File: src/rtl/vga_sync_monitor.sv
// -----------------------------------------------------------------------------
// vga_sync_monitor
//   Receive-side checker for a VGA source. Samples HS/VS/rgb on the pixel
//   clock, recovers the pixel coordinates, checks line and frame timing and
//   reports lock. It also captures the pixel at one probe coordinate.
//
//   Timing reference: a line starts at the HS assert edge (sync, back porch,
//   active, front porch). A frame starts on the line whose HS edge coincides
//   with, or follows, the VS assert edge.
//
// Ports
//   clk         in   pixel clock
//   reset       in   asynchronous, active-high
//   HS, VS      in   sync inputs, asserted level = SYNC_POL
//   rgb         in   8-bit pixel data
//   probe_x/y   in   probe coordinate, sampled every cycle
//   locked      out  timing locked (state == LOCKED)
//   pix_valid   out  pix_x/pix_y/pix_rgb describe a visible pixel
//   pix_x/y     out  recovered coordinate, held while pix_valid = 0
//   pix_rgb     out  recovered pixel data, held while pix_valid = 0
//   probe_rgb   out  last captured probe pixel
//   probe_valid out  one-cycle pulse when probe_rgb is loaded
//   line_err    out  one-cycle pulse: bad line length or HS width
//   frame_err   out  one-cycle pulse: bad line count or VS width
//   frame_count out  locked-frame counter, wraps 255 -> 0
// -----------------------------------------------------------------------------
module vga_sync_monitor #(
    parameter int H_ACTIVE = 640,
    parameter int H_FP     = 16,
    parameter int H_SYNC   = 96,
    parameter int H_BP     = 48,
    parameter int V_ACTIVE = 480,
    parameter int V_FP     = 10,
    parameter int V_SYNC   = 2,
    parameter int V_BP     = 33,
    parameter int SYNC_POL = 0
) (
    input  logic       clk,
    input  logic       reset,
    input  logic       HS,
    input  logic       VS,
    input  logic [7:0] rgb,
    input  logic [9:0] probe_x,
    input  logic [9:0] probe_y,
    output logic       locked,
    output logic       pix_valid,
    output logic [9:0] pix_x,
    output logic [9:0] pix_y,
    output logic [7:0] pix_rgb,
    output logic [7:0] probe_rgb,
    output logic       probe_valid,
    output logic       line_err,
    output logic       frame_err,
    output logic [7:0] frame_count
);

    localparam int H_TOTAL = H_ACTIVE + H_FP + H_SYNC + H_BP;
    localparam int V_TOTAL = V_ACTIVE + V_FP + V_SYNC + V_BP;

    localparam logic       C_POL     = 1'(SYNC_POL);
    localparam logic [9:0] C_CNT_MAX = 10'h3FF;
    localparam logic [9:0] C_H_LAST  = 10'(H_TOTAL - 1);
    localparam logic [9:0] C_HS_LAST = 10'(H_SYNC - 1);
    localparam logic [9:0] C_V_LAST  = 10'(V_TOTAL - 1);
    localparam logic [9:0] C_VS_END  = 10'(V_SYNC);
    localparam logic [9:0] C_H_MIN   = 10'(H_SYNC + H_BP);
    localparam logic [9:0] C_H_MAX   = 10'(H_SYNC + H_BP + H_ACTIVE - 1);
    localparam logic [9:0] C_V_MIN   = 10'(V_SYNC + V_BP);
    localparam logic [9:0] C_V_MAX   = 10'(V_SYNC + V_BP + V_ACTIVE - 1);

    typedef enum logic [1:0] {
        ST_SEARCH  = 2'd0,
        ST_ACQUIRE = 2'd1,
        ST_LOCKED  = 2'd2
    } state_t;

    state_t     r_state;
    logic       r_acq_err;   // an error was seen in the frame being acquired
    logic       r_hs1, r_vs1, r_hs2, r_vs2;
    logic [7:0] r_rgb1;
    logic [9:0] r_h_cnt, r_v_cnt;
    logic       r_vs_pend;   // VS asserted earlier in this line, frame starts at next HS edge
    logic       r_h_seen;    // h_cnt has been aligned by an HS edge, line checks are meaningful

    logic       w_hs_rise, w_hs_fall, w_vs_rise, w_vs_fall;
    logic [9:0] w_h_nxt, w_v_nxt;
    logic       w_line_err, w_frame_err, w_err, w_to_search, w_visible;

    assign w_hs_rise = (r_hs1 == C_POL) && (r_hs2 != C_POL);
    assign w_hs_fall = (r_hs1 != C_POL) && (r_hs2 == C_POL);
    assign w_vs_rise = (r_vs1 == C_POL) && (r_vs2 != C_POL);
    assign w_vs_fall = (r_vs1 != C_POL) && (r_vs2 == C_POL);

    // w_h_nxt / w_v_nxt are the coordinates of the pixel now held in stage 1,
    // which keeps pix_* two cycles behind the pins.
    always_comb begin
        // NOTE: every combinational output gets a default first so no path
        // leaves it unassigned, which would infer a latch.
        w_h_nxt = r_h_cnt;
        w_v_nxt = r_v_cnt;
        if (w_hs_rise) begin
            w_h_nxt = '0;
            if (w_vs_rise || r_vs_pend) begin
                w_v_nxt = '0;
            end else if (r_v_cnt != C_CNT_MAX) begin
                w_v_nxt = r_v_cnt + 10'd1;
            end
        end else if (r_h_cnt != C_CNT_MAX) begin
            w_h_nxt = r_h_cnt + 10'd1;
        end
    end

    assign w_line_err = r_h_seen &&
                        ((w_hs_rise && (r_h_cnt != C_H_LAST)) ||
                         (w_hs_fall && (r_h_cnt != C_HS_LAST)));

    // VS deassert normally coincides with the HS edge that opens line V_SYNC,
    // so it is judged against the line number that edge produces.
    assign w_frame_err = (r_state != ST_SEARCH) &&
                         ((w_vs_rise && (r_v_cnt != C_V_LAST)) ||
                          (w_vs_fall && (w_v_nxt != C_VS_END)));

    assign w_err       = w_line_err || w_frame_err;
    assign w_to_search = (r_state == ST_LOCKED) && w_err;
    assign w_visible   = (w_h_nxt >= C_H_MIN) && (w_h_nxt <= C_H_MAX) &&
                         (w_v_nxt >= C_V_MIN) && (w_v_nxt <= C_V_MAX);

    // Sampling, counters, pixel recovery and probe capture.
    always_ff @(posedge clk or posedge reset) begin
        if (reset) begin
            // Sync history resets to the idle level so a source that is
            // already idle does not produce a phantom edge.
            r_hs1       <= ~C_POL;
            r_vs1       <= ~C_POL;
            r_hs2       <= ~C_POL;
            r_vs2       <= ~C_POL;
            r_rgb1      <= '0;
            r_h_cnt     <= '0;
            r_v_cnt     <= '0;
            r_vs_pend   <= 1'b0;
            r_h_seen    <= 1'b0;
            pix_valid   <= 1'b0;
            pix_x       <= '0;
            pix_y       <= '0;
            pix_rgb     <= '0;
            probe_rgb   <= '0;
            probe_valid <= 1'b0;
            line_err    <= 1'b0;
            frame_err   <= 1'b0;
        end else begin
            // NOTE: state registers use non-blocking assignments so every
            // flop samples the values from before this edge.
            r_hs1     <= HS;
            r_vs1     <= VS;
            r_hs2     <= r_hs1;
            r_vs2     <= r_vs1;
            r_rgb1    <= rgb;
            r_h_cnt   <= w_h_nxt;
            r_v_cnt   <= w_v_nxt;
            r_vs_pend <= w_hs_rise ? 1'b0 : (w_vs_rise || r_vs_pend);
            r_h_seen  <= w_to_search ? 1'b0 : (w_hs_rise || r_h_seen);
            line_err  <= w_line_err;
            frame_err <= w_frame_err;

            pix_valid <= w_visible && (r_state == ST_LOCKED);
            if (w_visible && (r_state == ST_LOCKED)) begin
                pix_x   <= w_h_nxt - C_H_MIN;
                pix_y   <= w_v_nxt - C_V_MIN;
                pix_rgb <= r_rgb1;
            end

            probe_valid <= 1'b0;
            if (pix_valid && (pix_x == probe_x) && (pix_y == probe_y)) begin
                probe_rgb   <= pix_rgb;
                probe_valid <= 1'b1;
            end
        end
    end

    // Lock FSM with registered locked/frame_count.
    always_ff @(posedge clk or posedge reset) begin
        if (reset) begin
            r_state     <= ST_SEARCH;
            r_acq_err   <= 1'b0;
            locked      <= 1'b0;
            frame_count <= '0;
        end else begin
            unique case (r_state)
                ST_SEARCH: begin
                    if (w_vs_rise) begin
                        r_state   <= ST_ACQUIRE;
                        r_acq_err <= 1'b0;
                    end
                end
                ST_ACQUIRE: begin
                    if (w_vs_rise) begin
                        // The frame closing at this edge must be clean,
                        // including any error detected at the edge itself.
                        if (!r_acq_err && !w_err) begin
                            r_state <= ST_LOCKED;
                            locked  <= 1'b1;
                        end
                        r_acq_err <= 1'b0;
                    end else if (w_err) begin
                        r_acq_err <= 1'b1;
                    end
                end
                ST_LOCKED: begin
                    if (w_err) begin
                        r_state     <= ST_SEARCH;
                        locked      <= 1'b0;
                        frame_count <= '0;
                    end else if (w_vs_rise) begin
                        frame_count <= frame_count + 8'd1;
                    end
                end
                default: begin
                    r_state <= ST_SEARCH;
                    locked  <= 1'b0;
                end
            endcase
        end
    end

endmodule
File: config.mk
export PLATFORM = asap7
export DESIGN_NAME = vga_sync_monitor
export DESIGN_NICKNAME = d
export VERILOG_FILES = /design/src/rtl/vga_sync_monitor.sv
export SDC_FILE = /design/constraint.sdc
export NUM_CORES = 1
export LEC_CHECK = 0
export BUFFER_PORTS_ARGS = -buffer_cell BUFx4_ASAP7_75t_R
export CAP_MARGIN = 20
export CORE_MARGIN = 3
export CORE_UTILIZATION = 53
export CORNER = TC
export CTS_CLUSTER_SIZE = 28
export DETAILED_ROUTE_END_ITERATION = 10
export GPL_TIMING_DRIVEN = 0
export PLACE_DENSITY = 0.8
export SLEW_MARGIN = 20
export SYNTH_ARGS = -nofsm -noshare
export SYNTH_HDL_FRONTEND = slang
export SYNTH_SLANG_ARGS = --single-unit
export TNS_END_PERCENT = 100
File: constraint.sdc
# times in ps, capacitances in fF
create_clock -name clk -period 640 [get_ports clk]
set_clock_uncertainty 5 [all_clocks]
set_input_delay 64 -clock clk [delete_from_list [all_inputs] [get_ports clk]]
set_output_delay 64 -clock clk [all_outputs]
set_load 10 [all_outputs]
==> impl_summary.log, run 1 <==
INFO  metric primary_flip_flop_cell_chosen_by_synthesis_mapping = DFFASRHQNx1_ASAP7_75t_R
INFO  metric final.setup.tns = 0 ps
INFO  metric clock-sinks = 86
INFO  metric antenna_violating_nets_post_route = 0
INFO  metric initial_core_utilization = 54.7%
INFO  metric grt_max_degree = 34
INFO  metric worst_ir_drop_vdd = 0.00116 V
INFO  metric place.detailed.hpwl = 1.28 mm
INFO  metric fmaxAchievable = 2.11 GHz
INFO  metric layout.cells.most_common_list = BUFx4_ASAP7_75t_R (89), DFFASRHQNx1_ASAP7_75t_R (86), TIEHIx1_ASAP7_75t_R (86)
INFO  metric std_cell_core_area = 131 µm²
INFO  metric die_w = 17.6 µm
INFO  metric postCtsSetupRepairBufs = 0
INFO  metric mostFrequentLayoutCell = BUFx4_ASAP7_75t_R
INFO  metric dpl.cell_count = 731
INFO  metric post_drt_via_cell_ratio = 6.66
INFO  metric ff2ff_path_depth = 12
INFO  metric hold_viol_final = 0
INFO  metric endpoints_failing_setup = 0
INFO  metric post-route-min-period = 474 ps
INFO  metric rr_startpoint = r_v_cnt[1]
INFO  metric postSynthAreaPerCell = 0.149 µm²
INFO  metric clock_tree_from_tritoncts = done
INFO  metric power_density = 3710 nW/µm²
INFO  metric kind_of_critical_path = register to register
INFO  metric worst_ep_required_time = 683 ps
INFO  metric slew_viol_final = 0
INFO  metric status = complete, no violations
INFO  metric hold_path_startpoint = rgb[2]
INFO  metric max_cap_violations = 0
INFO  metric wl = 1.56 mm
INFO  metric path_max_fanout = 10
INFO  metric max-slew-margin-rel = 66.2%
INFO  metric routed-via-count = 5,042
INFO  metric worstHoldPathCells = 2
INFO  metric final_layout_size_suffix_gt1_share = 36.6%
INFO  metric clk-insertion-delay-late = 66 ps
INFO  metric hold_path.class = input port to register
INFO  metric worstSetupEndpointType = register
INFO  metric global_route_wire_length_before_repair = 2.42 mm
INFO  metric floorplan.die_area = 311 µm²
INFO  metric cts.clk_slew.worst_paths = 30 ps
INFO  metric overall_global_routing_usage = 6.16%
INFO  metric synth-async-reset-ratio = 100%
INFO  metric finish.net_count = 700
INFO  metric worst_hold_path.endpoint = r_rgb1[2]
INFO  metric power.leakage = 73.7 nW
INFO  metric fp-row-count = 42
INFO  metric worst-endpoint-arrival = 517 ps
INFO  metric cts-root-to-sink-buffers = 2
INFO  metric n_antenna_cell = 0
INFO  metric power.total = 330 µW
INFO  metric yosysSeqAreaShare = 45.5%
INFO  metric cts_made_buffers = 9
INFO  metric routabilityCongestion = 0.570
INFO  metric yosys_warnings = 1
INFO  metric synthCells = 480
INFO  metric dieHeight = 17.6 µm
INFO  metric io_pins = 81
INFO  metric drt-pass1-iter-count = 4
INFO  metric worst-slew-pin-transition = 108 ps
INFO  metric synth-seq-cells = 86
INFO  metric share_of_the_clock_period_used_by_the_worst_path = 74.1%
INFO  metric rrSetupSlack = 166 ps
INFO  metric worst_r2r_endpoint = pix_rgb[5]
INFO  metric kind_of_start_point_of_the_critical_path = register
INFO  metric synth_cell_types = 42
INFO  metric grt_setup_unrepaired = no
INFO  metric netlist_area_before_placement = 71.7 µm²
INFO  metric vias_in_the_first_global_route = 4,529
INFO  metric area_growth = 24.3%
INFO  metric numPortBuffers = 80
INFO  metric drcViolationCount = 0
INFO  metric ctsRootBufferMaster = BUFx4_ASAP7_75t_R
INFO  metric drt_first_iter_violations = 66
INFO  metric wire_per_inst = 2.06 µm
INFO  metric instances_no_fill = 757
INFO  metric htreeDepth = 3
INFO  metric grt-ovfl-total = 0
INFO  metric cts_resized = 0
[metal layers]
layer | vias up | wire, µm | track usage, %
M5 | 0 | 65 | 2.04
M2 | 2744 | 590 | 14.6
M4 | 61 | 177 | 1.73
M7 | - | 0 | 0
M6 | 0 | 0 | 0
M1 | 1912 | - | -
M3 | 325 | 729 | 11.6
[registers in the layout, summed over array words and instances, names as in the netlist]
| name | cells |
|---|---|
| r_rgb1 | 8 |
| r_vs2 | 1 |
| r_acq_err | 1 |
| r_vs_pend | 1 |
| r_h_cnt | 10 |
| r_hs1 | 1 |
| frame_count | 8 |
| r_h_seen | 1 |
| locked | 1 |
| r_v_cnt | 10 |
| r_hs2 | 1 |
| pix_rgb | 8 |
| pix_y | 10 |
| probe_rgb | 8 |
| pix_valid | 1 |
| line_err | 1 |
| probe_valid | 1 |
| pix_x | 10 |
| frame_err | 1 |
| r_vs1 | 1 |
| r_state | 2 |
[cell usage after synthesis, drive strengths merged, types with 2 or more instances]
master | count | area (µm²)
AOI22 | 7 | 1.02
NAND3 | 2 | 0.583
AOI211 | 2 | 0.350
AOI21 | 20 | 2.33
NOR3 | 6 | 1.09
NAND2 | 27 | 2.36
AO21 | 17 | 1.49
OR3 | 19 | 1.68
OR4 | 9 | 0.933
OA211 | 8 | 0.933
AO32 | 2 | 0.233
AO22 | 3 | 0.408
AO31 | 11 | 2.57
OAI21 | 7 | 0.816
INV | 81 | 3.60
OR2 | 12 | 1.05
BUF | 28 | 2.55
AND3 | 11 | 0.962
XNOR2 | 8 | 1.28
OA21 | 28 | 2.86
AND5 | 4 | 0.467
XOR2 | 17 | 2.73
AND4 | 33 | 3.37
NOR2 | 13 | 1.14
DFFASRHQN | 86 | 32.6
AND2 | 10 | 0.875
OA22 | 3 | 0.437
[critical path, stage by stage (launching register included)]
cell	delay (ps)
DFFASRHQNx1_ASAP7_75t_R	86
OR4x2_ASAP7_75t_R	66
OR3x1_ASAP7_75t_R	47
NOR3x2_ASAP7_75t_R	30
NOR3x1_ASAP7_75t_R	36
INVx3_ASAP7_75t_R	15
OA31x2_ASAP7_75t_R	39
OR4x1_ASAP7_75t_R	24
BUFx6f_ASAP7_75t_R	23
NAND3x2_ASAP7_75t_R	13
BUFx6f_ASAP7_75t_R	25
BUFx12f_ASAP7_75t_R	22
AOI21x1_ASAP7_75t_R	13
[report_power, final]
| group | leakage, nW | switching [mW] | internal [mW] |
|---|---|---|---|
| Sequential | 13.1 | 0.0107 | 0.117 |
| Clock | 2.05 | 0.0586 | 0.0371 |
| Combinational | 58.5 | 0.0580 | 0.0493 |
| Total | 73.7 | 0.127 | 0.203 |
[what timing repair did]
item                                    CTS  global route
endpoints found under the setup margin    0             0
endpoints found under the hold margin    10             0
hold buffers                             10             0
[kinds of logic after synthesis]
| family | synth area share [%] |
|---|---|
| XOR/XNOR | 5.59 |
| AND/OR/NAND/NOR | 20.4 |
| buffers and inverters | 8.58 |
| AO/OA/AOI/OAI | 19.9 |
| flip-flops | 45.5 |
| other | 0.0610 |
[cell type report]
type                            instances  area, µm²
Buffer                                 28       2.55
Clock buffer                           11       1.17
Clock inverter                          5      0.525
Fill cell                             654       41.9
Inverter                               81       3.63
Multi-Input combinational cell        284       32.9
Sequential cell                        86       32.6
Tap cell                               84       2.45
Tie cell                               86       3.76
Timing Repair Buffer                   92       9.54
[per-stage QoR]
stage               instance area, µm²  hold slack (ps)  utilization [%]  setup WS [ps]
floorplan                         75.4             48.6                -            208
global placement                  86.0             55.5             65.7            136
detailed placement                86.7             56.1             66.2            175
CTS                               89.1             11.7             68.0            173
global route                      89.1             5.38             68.0            153
finish                            89.1             11.9             68.0            166
[worst max path at each step]
stage	slack, ps	depth (start not counted)	start	to
floorplan	208	9	r_v_cnt[2]	pix_x[5]
global placement	136	2	reset	r_hs1
detailed placement	175	11	r_v_cnt[1]	pix_rgb[5]
CTS	173	9	r_v_cnt[1]	pix_y[1]
global route	153	12	r_v_cnt[1]	pix_rgb[5]
finish	166	12	r_v_cnt[1]	pix_rgb[5]
No activity file was read; power rests on OpenSTA's default activity.
==> run 2: changes to the inputs <==
--- a/config.mk
+++ b/config.mk
@@ -5,6 +5,7 @@
 export SDC_FILE = /design/constraint.sdc
 export NUM_CORES = 1
 export LEC_CHECK = 0
+export ABC_AREA = 1
 export BUFFER_PORTS_ARGS = -buffer_cell BUFx4_ASAP7_75t_R
 export CAP_MARGIN = 20
 export CORE_MARGIN = 3
@@ -13,7 +14,7 @@
 export CTS_CLUSTER_SIZE = 28
 export DETAILED_ROUTE_END_ITERATION = 10
 export GPL_TIMING_DRIVEN = 0
-export PLACE_DENSITY = 0.8
+export PLACE_DENSITY = 0.82
 export SLEW_MARGIN = 20
 export SYNTH_ARGS = -nofsm -noshare
 export SYNTH_HDL_FRONTEND = slang
==> constraint.sdc (replaced) <==
# times in ps, capacitances in fF
create_clock -name clk -period 410 [get_ports clk]
set_clock_uncertainty 5 [all_clocks]
set_input_delay 41 -clock clk [delete_from_list [all_inputs] [get_ports clk]]
set_output_delay 41 -clock clk [all_outputs]
set_load 10 [all_outputs]
==> run 2 against run 1 <==
Compared with the run above: the run now ends with setup timing unresolved; area after synthesis rose by 13%; clock-buffer cell count did not move; sequential power rose by 61%; critical path type unchanged.
==> impl_summary.log, run 2 <==
INFO  metric post_synthesis_simple_gate_area_fraction = 31.4% (was 20.4%)
INFO  metric synthTopCellsByCount = INVx1_ASAP7_75t_R (125), DFFASRHQNx1_ASAP7_75t_R (86), NOR2x1_ASAP7_75t_R (78) (was DFFASRHQNx1_ASAP7_75t_R (86), INVx1_ASAP7_75t_R (78), AND4x1_ASAP7_75t_R (33))
INFO  metric clock_tree_from_tritoncts = done (unchanged)
INFO  metric power_density = 5350 nW/µm² (was 3710 nW/µm²)
INFO  metric synth-xor-area-share = 3.75% (was 5.59%)
INFO  metric critical_path.cell_chain = INVx3 -> NOR2x2 -> BUFx6f -> NAND2x2 -> BUFx6f -> AO21x2 -> NAND2x2 -> AND2x4 -> NOR2x2 -> NAND2x2 -> NAND2x2 -> AND2x4 -> NOR3x2 -> INVx2 -> NOR2x2 -> BUFx6f -> BUFx12f -> NAND3x1 -> NAND2x1 (was OR4x2 -> OR3x1 -> NOR3x2 -> NOR3x1 -> INVx3 -> OA31x2 -> OR4x1 -> BUFx6f -> NAND3x2 -> BUFx6f -> BUFx12f -> AOI21x1)
INFO  metric drt_first_iter_violations = 78 (was 66)
INFO  metric drt-pass1-iter-count = 4 (unchanged)
INFO  metric wl = 1.98 mm (was 1.56 mm)
INFO  metric worst_ir_drop_vdd = 0.00285 V (was 0.00116 V)
INFO  metric m3RoutedLength = 1.05 mm (was 729 µm)
INFO  metric yosysSeqAreaShare = 40.1% (was 45.5%)
INFO  metric drcViolationCount = 0 (unchanged)
INFO  metric clk-insertion-delay-late = 67 ps (was 66 ps)
INFO  metric post-synth-top-count-cell = INVx1_ASAP7_75t_R (was DFFASRHQNx1_ASAP7_75t_R)
INFO  metric violations = setup timing
INFO  metric status = finished, violations left (was complete, no violations)
INFO  metric grt_setup_unrepaired = yes (was no)
INFO  metric layout.cells.most_common_list = INVx1_ASAP7_75t_R (119), BUFx4_ASAP7_75t_R (89), DFFASRHQNx1_ASAP7_75t_R (86), TIEHIx1_ASAP7_75t_R (86), NOR2x1_ASAP7_75t_R (70) (was BUFx4_ASAP7_75t_R (89), DFFASRHQNx1_ASAP7_75t_R (86), TIEHIx1_ASAP7_75t_R (86))
INFO  metric netlist_top_cells_area = DFFASRHQNx1_ASAP7_75t_R (40%), NOR2x1_ASAP7_75t_R (8.4%), OAI21x1_ASAP7_75t_R (7.2%), INVx1_ASAP7_75t_R (6.7%), NAND2x1_ASAP7_75t_R (6.6%) (was DFFASRHQNx1_ASAP7_75t_R (45%), INVx1_ASAP7_75t_R (4.8%), AND4x1_ASAP7_75t_R (4.7%), OA21x2_ASAP7_75t_R (4.0%), XOR2x2_ASAP7_75t_R (3.8%))
INFO  metric synth-async-reset-ratio = 100% (unchanged)
INFO  metric kind_of_start_point_of_the_critical_path = register (unchanged)
INFO  metric initial_core_utilization = 55.6% (was 54.7%)
INFO  metric multiInputGateArea = 44.8 µm² (was 32.9 µm²)
INFO  metric numPortBuffers = 80 (unchanged)
INFO  metric overall_global_routing_usage = 7.06% (was 6.16%)
INFO  metric final_area = 112 µm² (was 89.1 µm²)
INFO  metric hold_path.class = input port to register (unchanged)
INFO  metric fp-row-count = 44 (was 42)
INFO  metric synth_comb_area_leader = simple AND/OR/NAND/NOR gates (unchanged)
INFO  metric cts-root-to-sink-buffers = 2 (unchanged)
INFO  metric netlist_area_before_placement = 81.3 µm² (was 71.7 µm²)
INFO  metric share_of_the_clock_period_used_by_the_worst_path = 107% (was 74.1%)
INFO  metric number_of_filler_cells_placed_in_the_layout = 578 (was 654)
INFO  metric htreeDepth = 3 (unchanged)
INFO  metric grt-ovfl-total = 0 (unchanged)
INFO  metric n_antenna_cell = 0 (unchanged)
INFO  metric ctsRootBufferMaster = BUFx4_ASAP7_75t_R (unchanged)
INFO  metric fin_util = 76.6% (was 68.0%)
INFO  metric floorplan.die_area = 338 µm² (was 311 µm²)
INFO  metric synthCells = 601 (was 480)
INFO  metric path_max_fanout = 5 (was 10)
INFO  metric area_growth = 37.9% (was 24.3%)
INFO  metric worst-endpoint-arrival = 482 ps (was 517 ps)
INFO  metric hold_viol_final = 0 (unchanged)
INFO  metric grt_max_degree = 39 (was 34)
INFO  metric worst_path_max_delay_cell = DFFASRHQNx1_ASAP7_75t_R (unchanged)
INFO  metric wire_per_inst = 2.03 µm (was 2.06 µm)
INFO  metric yosys_warnings = 1 (unchanged)
INFO  metric post_dp_cell_area = 96.8 µm² (was 86.7 µm²)
INFO  metric post-route-worst-setup-slack = -29.1 ps (was 166 ps)
INFO  metric mostFrequentLayoutCell = INVx1_ASAP7_75t_R (was BUFx4_ASAP7_75t_R)
INFO  metric compound_gate_fraction_of_synth_area = 16.1% (was 19.9%)
INFO  metric timing.critical_path.slowest_cell_delay = 65 ps (was 86 ps)
INFO  metric synth-adder-area-share = 0% (unchanged)
INFO  metric crit_family = simple AND/OR/NAND/NOR gates (unchanged)
INFO  metric cts_made_buffers = 9 (unchanged)
INFO  metric antenna_violating_nets_post_route = 0 (unchanged)
INFO  metric power.leakage = 103 nW (was 73.7 nW)
INFO  metric kind_of_critical_path = register to register (unchanged)
INFO  metric post-route-min-period = 439 ps (was 474 ps)
INFO  metric worst_path_most_repeated_cell = NAND2x2_ASAP7_75t_R (was BUFx6f_ASAP7_75t_R)
INFO  metric cts.clk_slew.worst_paths = 28 ps (was 30 ps)
INFO  metric fmaxAchievable = 2.28 GHz (was 2.11 GHz)
INFO  metric vias_in_the_first_global_route = 5,809 (was 4,529)
INFO  metric route.m4.wl = 207 µm (was 177 µm)
INFO  metric die_w = 18.4 µm (was 17.6 µm)
INFO  metric worst-slew-pin-transition = 83.7 ps (was 108 ps)
INFO  metric routed-via-count = 6,093 (was 5,042)
INFO  metric synth-seq-cells = 86 (unchanged)
INFO  metric buffers_plus_inverters_on_the_worst_setup_path = 6 (was 4)
INFO  metric layout.area.seq = 32.6 µm² (unchanged)
INFO  metric io_pins = 81 (unchanged)
INFO  metric worst_ep_required_time = 453 ps (was 683 ps)
INFO  metric place.detailed.hpwl = 1.42 mm (was 1.28 mm)
INFO  metric worstSetupEndpointType = register (unchanged)
INFO  metric postSynthAreaPerCell = 0.135 µm² (was 0.149 µm²)
INFO  metric max_cap_violations = 0 (unchanged)
INFO  metric final_layout_size_suffix_gt1_share = 36.6% (about the same)
INFO  metric synth_top_area_cell = DFFASRHQNx1_ASAP7_75t_R (unchanged)
INFO  metric global_route_wire_length_before_repair = 3.09 mm (was 2.42 mm)
INFO  metric post_drt_via_cell_ratio = 6.24 (was 6.66)
INFO  metric m2_routed_wirelength_after_detailed_routing = 656 µm (was 590 µm)
INFO  metric dieHeight = 18.4 µm (was 17.6 µm)
INFO  metric clock-sinks = 86 (unchanged)
INFO  metric max-slew-margin-rel = 73.9% (was 66.2%)
INFO  metric primary_flip_flop_cell_chosen_by_synthesis_mapping = DFFASRHQNx1_ASAP7_75t_R (unchanged)
INFO  metric routabilityCongestion = 0.577 (was 0.570)
INFO  metric synth_cell_types = 36 (was 42)
INFO  metric finish.net_count = 916 (was 700)
INFO  metric endpoints_failing_setup = 40 (was 0)
INFO  metric std_cell_core_area = 146 µm² (was 131 µm²)
INFO  metric slew_viol_final = 0 (unchanged)
INFO  metric synth.top_cell.area_share = 40.1% (was 45.5%)
==> run 2: changes by cell type in the layout (fill, tap and decap cells not counted), moves of 14 or more <==
cell,delta
NOR2x1_ASAP7_75t_R,+57
BUFx3_ASAP7_75t_R,+59
NAND3x1_ASAP7_75t_R,+17
OAI21x1_ASAP7_75t_R,+43
NAND3x2_ASAP7_75t_R,+14
BUFx6f_ASAP7_75t_R,+23
NAND2x1_ASAP7_75t_R,+26
AND4x1_ASAP7_75t_R,-32
INVx1_ASAP7_75t_R,+42
OA21x2_ASAP7_75t_R,-23
NAND2x2_ASAP7_75t_R,+20
NOR2x2_ASAP7_75t_R,+16
==> run 2: metrics by stage <==
| step | setup TNS [ps] | cells | hold WS (ps) | worst slack, ps | power (mW) |
|---|---|---|---|---|---|
| final | -729 | 977 | 7.50 | -29.1 | 0.600 |
| after floorplan | -1248 | 686 | 25.6 | -46.2 | 0.374 |
| after detailed placement | -2944 | 856 | 48.7 | -89.7 | 0.409 |
| after global placement | -3117 | 854 | 48.6 | -86.7 | 0.404 |
| after global routing | -1310 | 977 | 3.86 | -41.8 | 0.620 |
| after CTS | -534 | 962 | 6.26 | -21.3 | 0.585 |
==> run 2: per-layer routing <==
layer  up-vias  track usage, %
M2        3304            14.5
M1        2334               -
M7           -               0
M6           0               0
M4          57            1.92
M3         396            15.5
M5           2            2.11
==> run 2: worst paths after layout <==
check,slack (ps),cells past startpoint,end,start
max reg2reg,-29,19,pix_y[4],r_hs1
min reg2reg,50,1,r_hs2,r_hs1
max,-29,19,pix_y[4],r_hs1
min in group asynchronous,19,4,pix_y[1],reset
max in group asynchronous,292,5,r_hs1,reset
min,8,3,r_rgb1[4],rgb[4]
==> run 2: worst register-to-register path, stage delays in order, from the launching register on <==
cell	delay (ps)
DFFASRHQNx1_ASAP7_75t_R	65
INVx3_ASAP7_75t_R	14
NOR2x2_ASAP7_75t_R	16
BUFx6f_ASAP7_75t_R	22
NAND2x2_ASAP7_75t_R	15
BUFx6f_ASAP7_75t_R	24
AO21x2_ASAP7_75t_R	29
NAND2x2_ASAP7_75t_R	18
AND2x4_ASAP7_75t_R	26
NOR2x2_ASAP7_75t_R	14
NAND2x2_ASAP7_75t_R	16
NAND2x2_ASAP7_75t_R	13
AND2x4_ASAP7_75t_R	22
NOR3x2_ASAP7_75t_R	18
INVx2_ASAP7_75t_R	14
NOR2x2_ASAP7_75t_R	18
BUFx6f_ASAP7_75t_R	26
BUFx12f_ASAP7_75t_R	21
NAND3x1_ASAP7_75t_R	12
NAND2x1_ASAP7_75t_R	15
==> run 2: cell type report <==
class | count | area share, %
buffer | 11 | 1.46
timing repair buffer | 187 | 17.2
tap | 88 | 2.29
tie | 86 | 3.36
inverter | 129 | 5.27
multi-input combinational | 374 | 40.0
clock buffer | 11 | 1.04
clock inverter | 5 | 0.364
sequential | 86 | 29.1
==> run 2: logic make-up after synthesis <==
logic type / count (synthesis)
AO/OA/AOI/OAI: 116
buffers and inverters: 140
XOR/XNOR: 19
AND/OR/NAND/NOR: 239
other: 1
flip-flops: 86
==> run 2: what timing repair did <==
action                                  4_1_cts  5_1_grt
cloned                                        4        0
pin swaps                                    54       31
hold endpoints to repair                     25        0
endpoints found under the setup margin       42       41
hold buffers                                 22        0
setup buffers                                64       16
resized for setup                            59        8
==> run 2: where the power goes <==
group | switching (mW) | internal [mW] | total, mW
clock | 0.0892 | 0.0558 | 0.145
sequential | 0.0169 | 0.187 | 0.204
combinational | 0.144 | 0.107 | 0.251
total | 0.250 | 0.349 | 0.600
==> run 3: changes to the inputs <==
--- a/config.mk
+++ b/config.mk
@@ -9,12 +9,12 @@
 export BUFFER_PORTS_ARGS = -buffer_cell BUFx4_ASAP7_75t_R
 export CAP_MARGIN = 20
 export CORE_MARGIN = 3
-export CORE_UTILIZATION = 53
+export CORE_UTILIZATION = 30
 export CORNER = TC
 export CTS_CLUSTER_SIZE = 28
 export DETAILED_ROUTE_END_ITERATION = 10
 export GPL_TIMING_DRIVEN = 0
-export PLACE_DENSITY = 0.82
+export PLACE_DENSITY = 0.54
 export SLEW_MARGIN = 20
 export SYNTH_ARGS = -nofsm -noshare
 export SYNTH_HDL_FRONTEND = slang
==> run 3 against run 2 <==
Compared with the run above: the flow still finishes with violations (setup timing); non-clock buffer count shrank 15; cell area shrank 2.4%; setup slack gained 8.6 ps; combinational power shrank 8%; clock power grew 11%; first-iteration DRC count shrank 22%; maximum frequency grew 2.0%; worst hold slack lost 1.4 ps; clock-buffer cell count shrank 1; utilization shrank 35 points; sequential power is essentially flat; cell count grew 1.7%; largest power group unchanged.
==> impl_summary.log, run 3 (same netlist as run 2, synthesis figures left out) <==
INFO  metric status = finished, violations left (unchanged)
INFO  metric violations = setup timing (unchanged)
INFO  metric m2_routed_wirelength_after_detailed_routing = 801 µm (was 656 µm)
INFO  metric grt_setup_unrepaired = yes (unchanged)
INFO  metric post_drt_via_cell_ratio = 5.80 (was 6.24)
INFO  metric worstSetupEndpointType = register (unchanged)
INFO  metric mostFrequentLayoutCell = INVx1_ASAP7_75t_R (unchanged)
INFO  metric clock_tree_from_tritoncts = done (unchanged)
INFO  metric finish.net_count = 901 (was 916)
INFO  metric clock-sinks = 86 (unchanged)
INFO  metric power.leakage = 97.2 nW (was 103 nW)
INFO  metric worst_path_most_repeated_cell = NOR2x2_ASAP7_75t_R (was NAND2x2_ASAP7_75t_R)
INFO  metric worst_hold_path.endpoint = r_rgb1[3] (was r_rgb1[4])
INFO  metric worst-endpoint-arrival = 475 ps (was 482 ps)
INFO  metric wire_per_inst = 1.95 µm (was 2.03 µm)
INFO  metric max_cap_violations = 0 (unchanged)
INFO  metric rrSetupSlack = -21 ps (was -29 ps)
INFO  metric die_w = 22.5 µm (was 18.4 µm)
INFO  metric ctsRootBufferMaster = BUFx4_ASAP7_75t_R (unchanged)
INFO  metric numPortBuffers = 80 (unchanged)
INFO  metric place.detailed.hpwl = 1.51 mm (was 1.42 mm)
INFO  metric hold_slack = 6.08 ps (was 7.50 ps)
INFO  metric critical_path.cell_chain = NOR2x2 -> BUFx6f -> INVx5 -> NOR2x2 -> BUFx3 -> AOI22x1 -> NAND2x2 -> AND2x4 -> NOR2x2 -> NAND2x2 -> NAND2x2 -> AND2x4 -> NOR3x2 -> INVx2 -> NOR2x2 -> BUFx6f -> NAND3x1 -> NAND2x1 (was INVx3 -> NOR2x2 -> BUFx6f -> NAND2x2 -> BUFx6f -> AO21x2 -> NAND2x2 -> AND2x4 -> NOR2x2 -> NAND2x2 -> NAND2x2 -> AND2x4 -> NOR3x2 -> INVx2 -> NOR2x2 -> BUFx6f -> BUFx12f -> NAND3x1 -> NAND2x1)
INFO  metric endpoints_failing_setup = 37 (was 40)
INFO  metric share_of_the_clock_period_used_by_the_worst_path = 105% (was 107%)
INFO  metric ff2ff_path_depth = 18 (was 19)
INFO  metric route.m4.wl = 92 µm (was 207 µm)
INFO  metric dieHeight = 22.5 µm (was 18.4 µm)
INFO  metric final.setup.tns = -520 ps (was -729 ps)
INFO  metric cts-root-to-sink-buffers = 2 (unchanged)
INFO  metric grt-ovfl-total = 0 (unchanged)
INFO  metric floorplan.die_area = 504 µm² (was 338 µm²)
INFO  metric std_cell_core_area = 266 µm² (was 146 µm²)
INFO  metric kind_of_critical_path = register to register (unchanged)
INFO  metric grt_max_degree = 27 (was 39)
INFO  metric cts_made_buffers = 9 (unchanged)
INFO  metric wl = 1.94 mm (was 1.98 mm)
INFO  metric overall_global_routing_usage = 4.65% (was 7.06%)
INFO  metric final_layout_size_suffix_gt1_share = 33.1% (was 36.6%)
INFO  metric area_growth = 34.6% (was 37.9%)
INFO  metric post-route-min-period = 431 ps (was 439 ps)
INFO  metric clk-insertion-delay-late = 67 ps (about the same)
INFO  metric htreeDepth = 3 (unchanged)
INFO  metric timing.critical_path.slowest_cell_delay = 74 ps (was 65 ps)
INFO  metric fmaxAchievable = 2.32 GHz (was 2.28 GHz)
INFO  metric hold_path.class = input port to register (unchanged)
INFO  metric m3RoutedLength = 943 µm (was 1.05 mm)
INFO  metric worst_path_max_delay_cell = DFFASRHQNx1_ASAP7_75t_R (unchanged)
INFO  metric hold_path_startpoint = rgb[3] (was rgb[4])
INFO  metric max-slew-margin-rel = 72.7% (was 73.9%)
INFO  metric worstHoldPathCells = 3 (unchanged)
INFO  metric hold_viol_final = 0 (unchanged)
INFO  metric antenna_violating_nets_post_route = 0 (unchanged)
INFO  metric dpl.cell_count = 889 (was 856)
INFO  metric initial_core_utilization = 30.6% (was 55.6%)
INFO  metric worst-slew-pin-transition = 87.5 ps (was 83.7 ps)
INFO  metric instances_no_fill = 994 (was 977)
INFO  metric path_max_fanout = 6 (was 5)
INFO  metric kind_of_start_point_of_the_critical_path = register (unchanged)
INFO  metric number_of_filler_cells_placed_in_the_layout = 1,382 (was 578)
INFO  metric layout.cells.most_common_list = INVx1_ASAP7_75t_R (119), BUFx4_ASAP7_75t_R (89), DFFASRHQNx1_ASAP7_75t_R (86), TIEHIx1_ASAP7_75t_R (86), NOR2x1_ASAP7_75t_R (71) (was INVx1_ASAP7_75t_R (119), BUFx4_ASAP7_75t_R (89), DFFASRHQNx1_ASAP7_75t_R (86), TIEHIx1_ASAP7_75t_R (86), NOR2x1_ASAP7_75t_R (70))
INFO  metric rr_startpoint = r_hs2 (was r_hs1)
INFO  metric drcViolationCount = 0 (unchanged)
INFO  metric post-route-worst-setup-slack = -20.6 ps (was -29.1 ps)
INFO  metric power_density = 5450 nW/µm² (was 5350 nW/µm²)
INFO  metric drt_first_iter_violations = 61 (was 78)
INFO  metric vias_in_the_first_global_route = 5,364 (was 5,809)
INFO  metric worst_ep_required_time = 455 ps (was 453 ps)
INFO  metric final_area = 109 µm² (was 112 µm²)
INFO  metric routabilityCongestion = 0.530 (was 0.577)
INFO  metric worst_ir_drop_vdd = 0.00193 V (was 0.00285 V)
INFO  metric io_pins = 81 (unchanged)
INFO  metric routed-via-count = 5,764 (was 6,093)
INFO  metric drt-pass1-iter-count = 4 (unchanged)
INFO  metric fp-row-count = 60 (was 44)
INFO  metric cts.clk_slew.worst_paths = 31 ps (was 28 ps)
INFO  metric post_dp_cell_area = 98.1 µm² (was 96.8 µm²)
INFO  metric global_route_wire_length_before_repair = 2.95 mm (was 3.09 mm)
INFO  metric worst_r2r_endpoint = pix_x[5] (was pix_y[4])
INFO  metric slew_viol_final = 0 (unchanged)
INFO  metric n_antenna_cell = 0 (unchanged)
[run 3: cell types whose count changed in the layout (fill, tap and decap cells not counted), sizes merged]
cell	change
BUF	-16
CKINVDC	+1
[run 3: report_power, final]
group / switching (mW) / leakage, nW / internal, mW / total, mW
clock: 0.102 / 2.19 / 0.0594 / 0.161
combinational: 0.136 / 81.5 / 0.0964 / 0.232
sequential: 0.0168 / 13.5 / 0.187 / 0.203
total: 0.254 / 97.2 / 0.342 / 0.597
[run 3: worst max-delay path: cells and delay by family (launching register included)]
family | cells | cell delay [ps]
AND/OR/NAND/NOR | 12 | 216
buffers and inverters | 5 | 94
flip-flops | 1 | 74
AO/OA/AOI/OAI | 1 | 16
[run 3: stage by stage]
step                      setup WS (ps)  total power [mW]  util (%)
after CTS                         -23.6             0.597      40.5
after detailed placement          -92.2             0.411      36.9
final                             -20.6             0.597      41.1
after global placement             -110             0.409      36.5
after global routing              -40.1             0.620      41.1
after floorplan                   -46.2             0.374         -
[run 3: area by class of cell]
class	instances	area (µm²)	share of cell area, %
plain buffers	11	1.52	1.39
clock buffers	10	1.12	1.03
clock inverters	6	0.846	0.773
inverters	129	5.90	5.40
multi-input cells	374	42.6	38.9
flip-flops and latches	86	32.6	29.8
well taps	120	3.50	3.20
tie cells	86	3.76	3.44
repair buffers	172	17.6	16.1
[run 3: how the worst max path moves through the flow]
stage                             to  slack (ps)  startpoint  cells past startpoint
after floorplan             pix_y[8]         -46       r_vs2                     18
after global placement         r_vs1        -110       reset                      2
after detailed placement  pix_rgb[4]         -92       r_hs1                     18
after CTS                   pix_y[1]         -24       r_hs2                     17
after global routing        pix_x[7]         -40       r_hs1                     19
final                       pix_x[5]         -21       r_hs2                     18
[run 3: what timing repair did]
item,in CTS,in global routing
setup buffers,51,13
setup endpoints to repair,42,41
hold buffers,22,0
gates cloned,2,1
hold endpoints to repair,23,0
pin swaps,46,22
gates resized for setup,27,10
[run 3: per-layer routing]
metal / vias to the layer above / part of all wire [%] / global-route usage [%]
M7: - / 0 / 0
M6: 0 / 0 / 0
M5: 2 / 5.2 / 1.93
M4: 66 / 4.7 / 1.21
M3: 174 / 49 / 9.19
M2: 3205 / 41 / 10.3
M1: 2317 / - / -
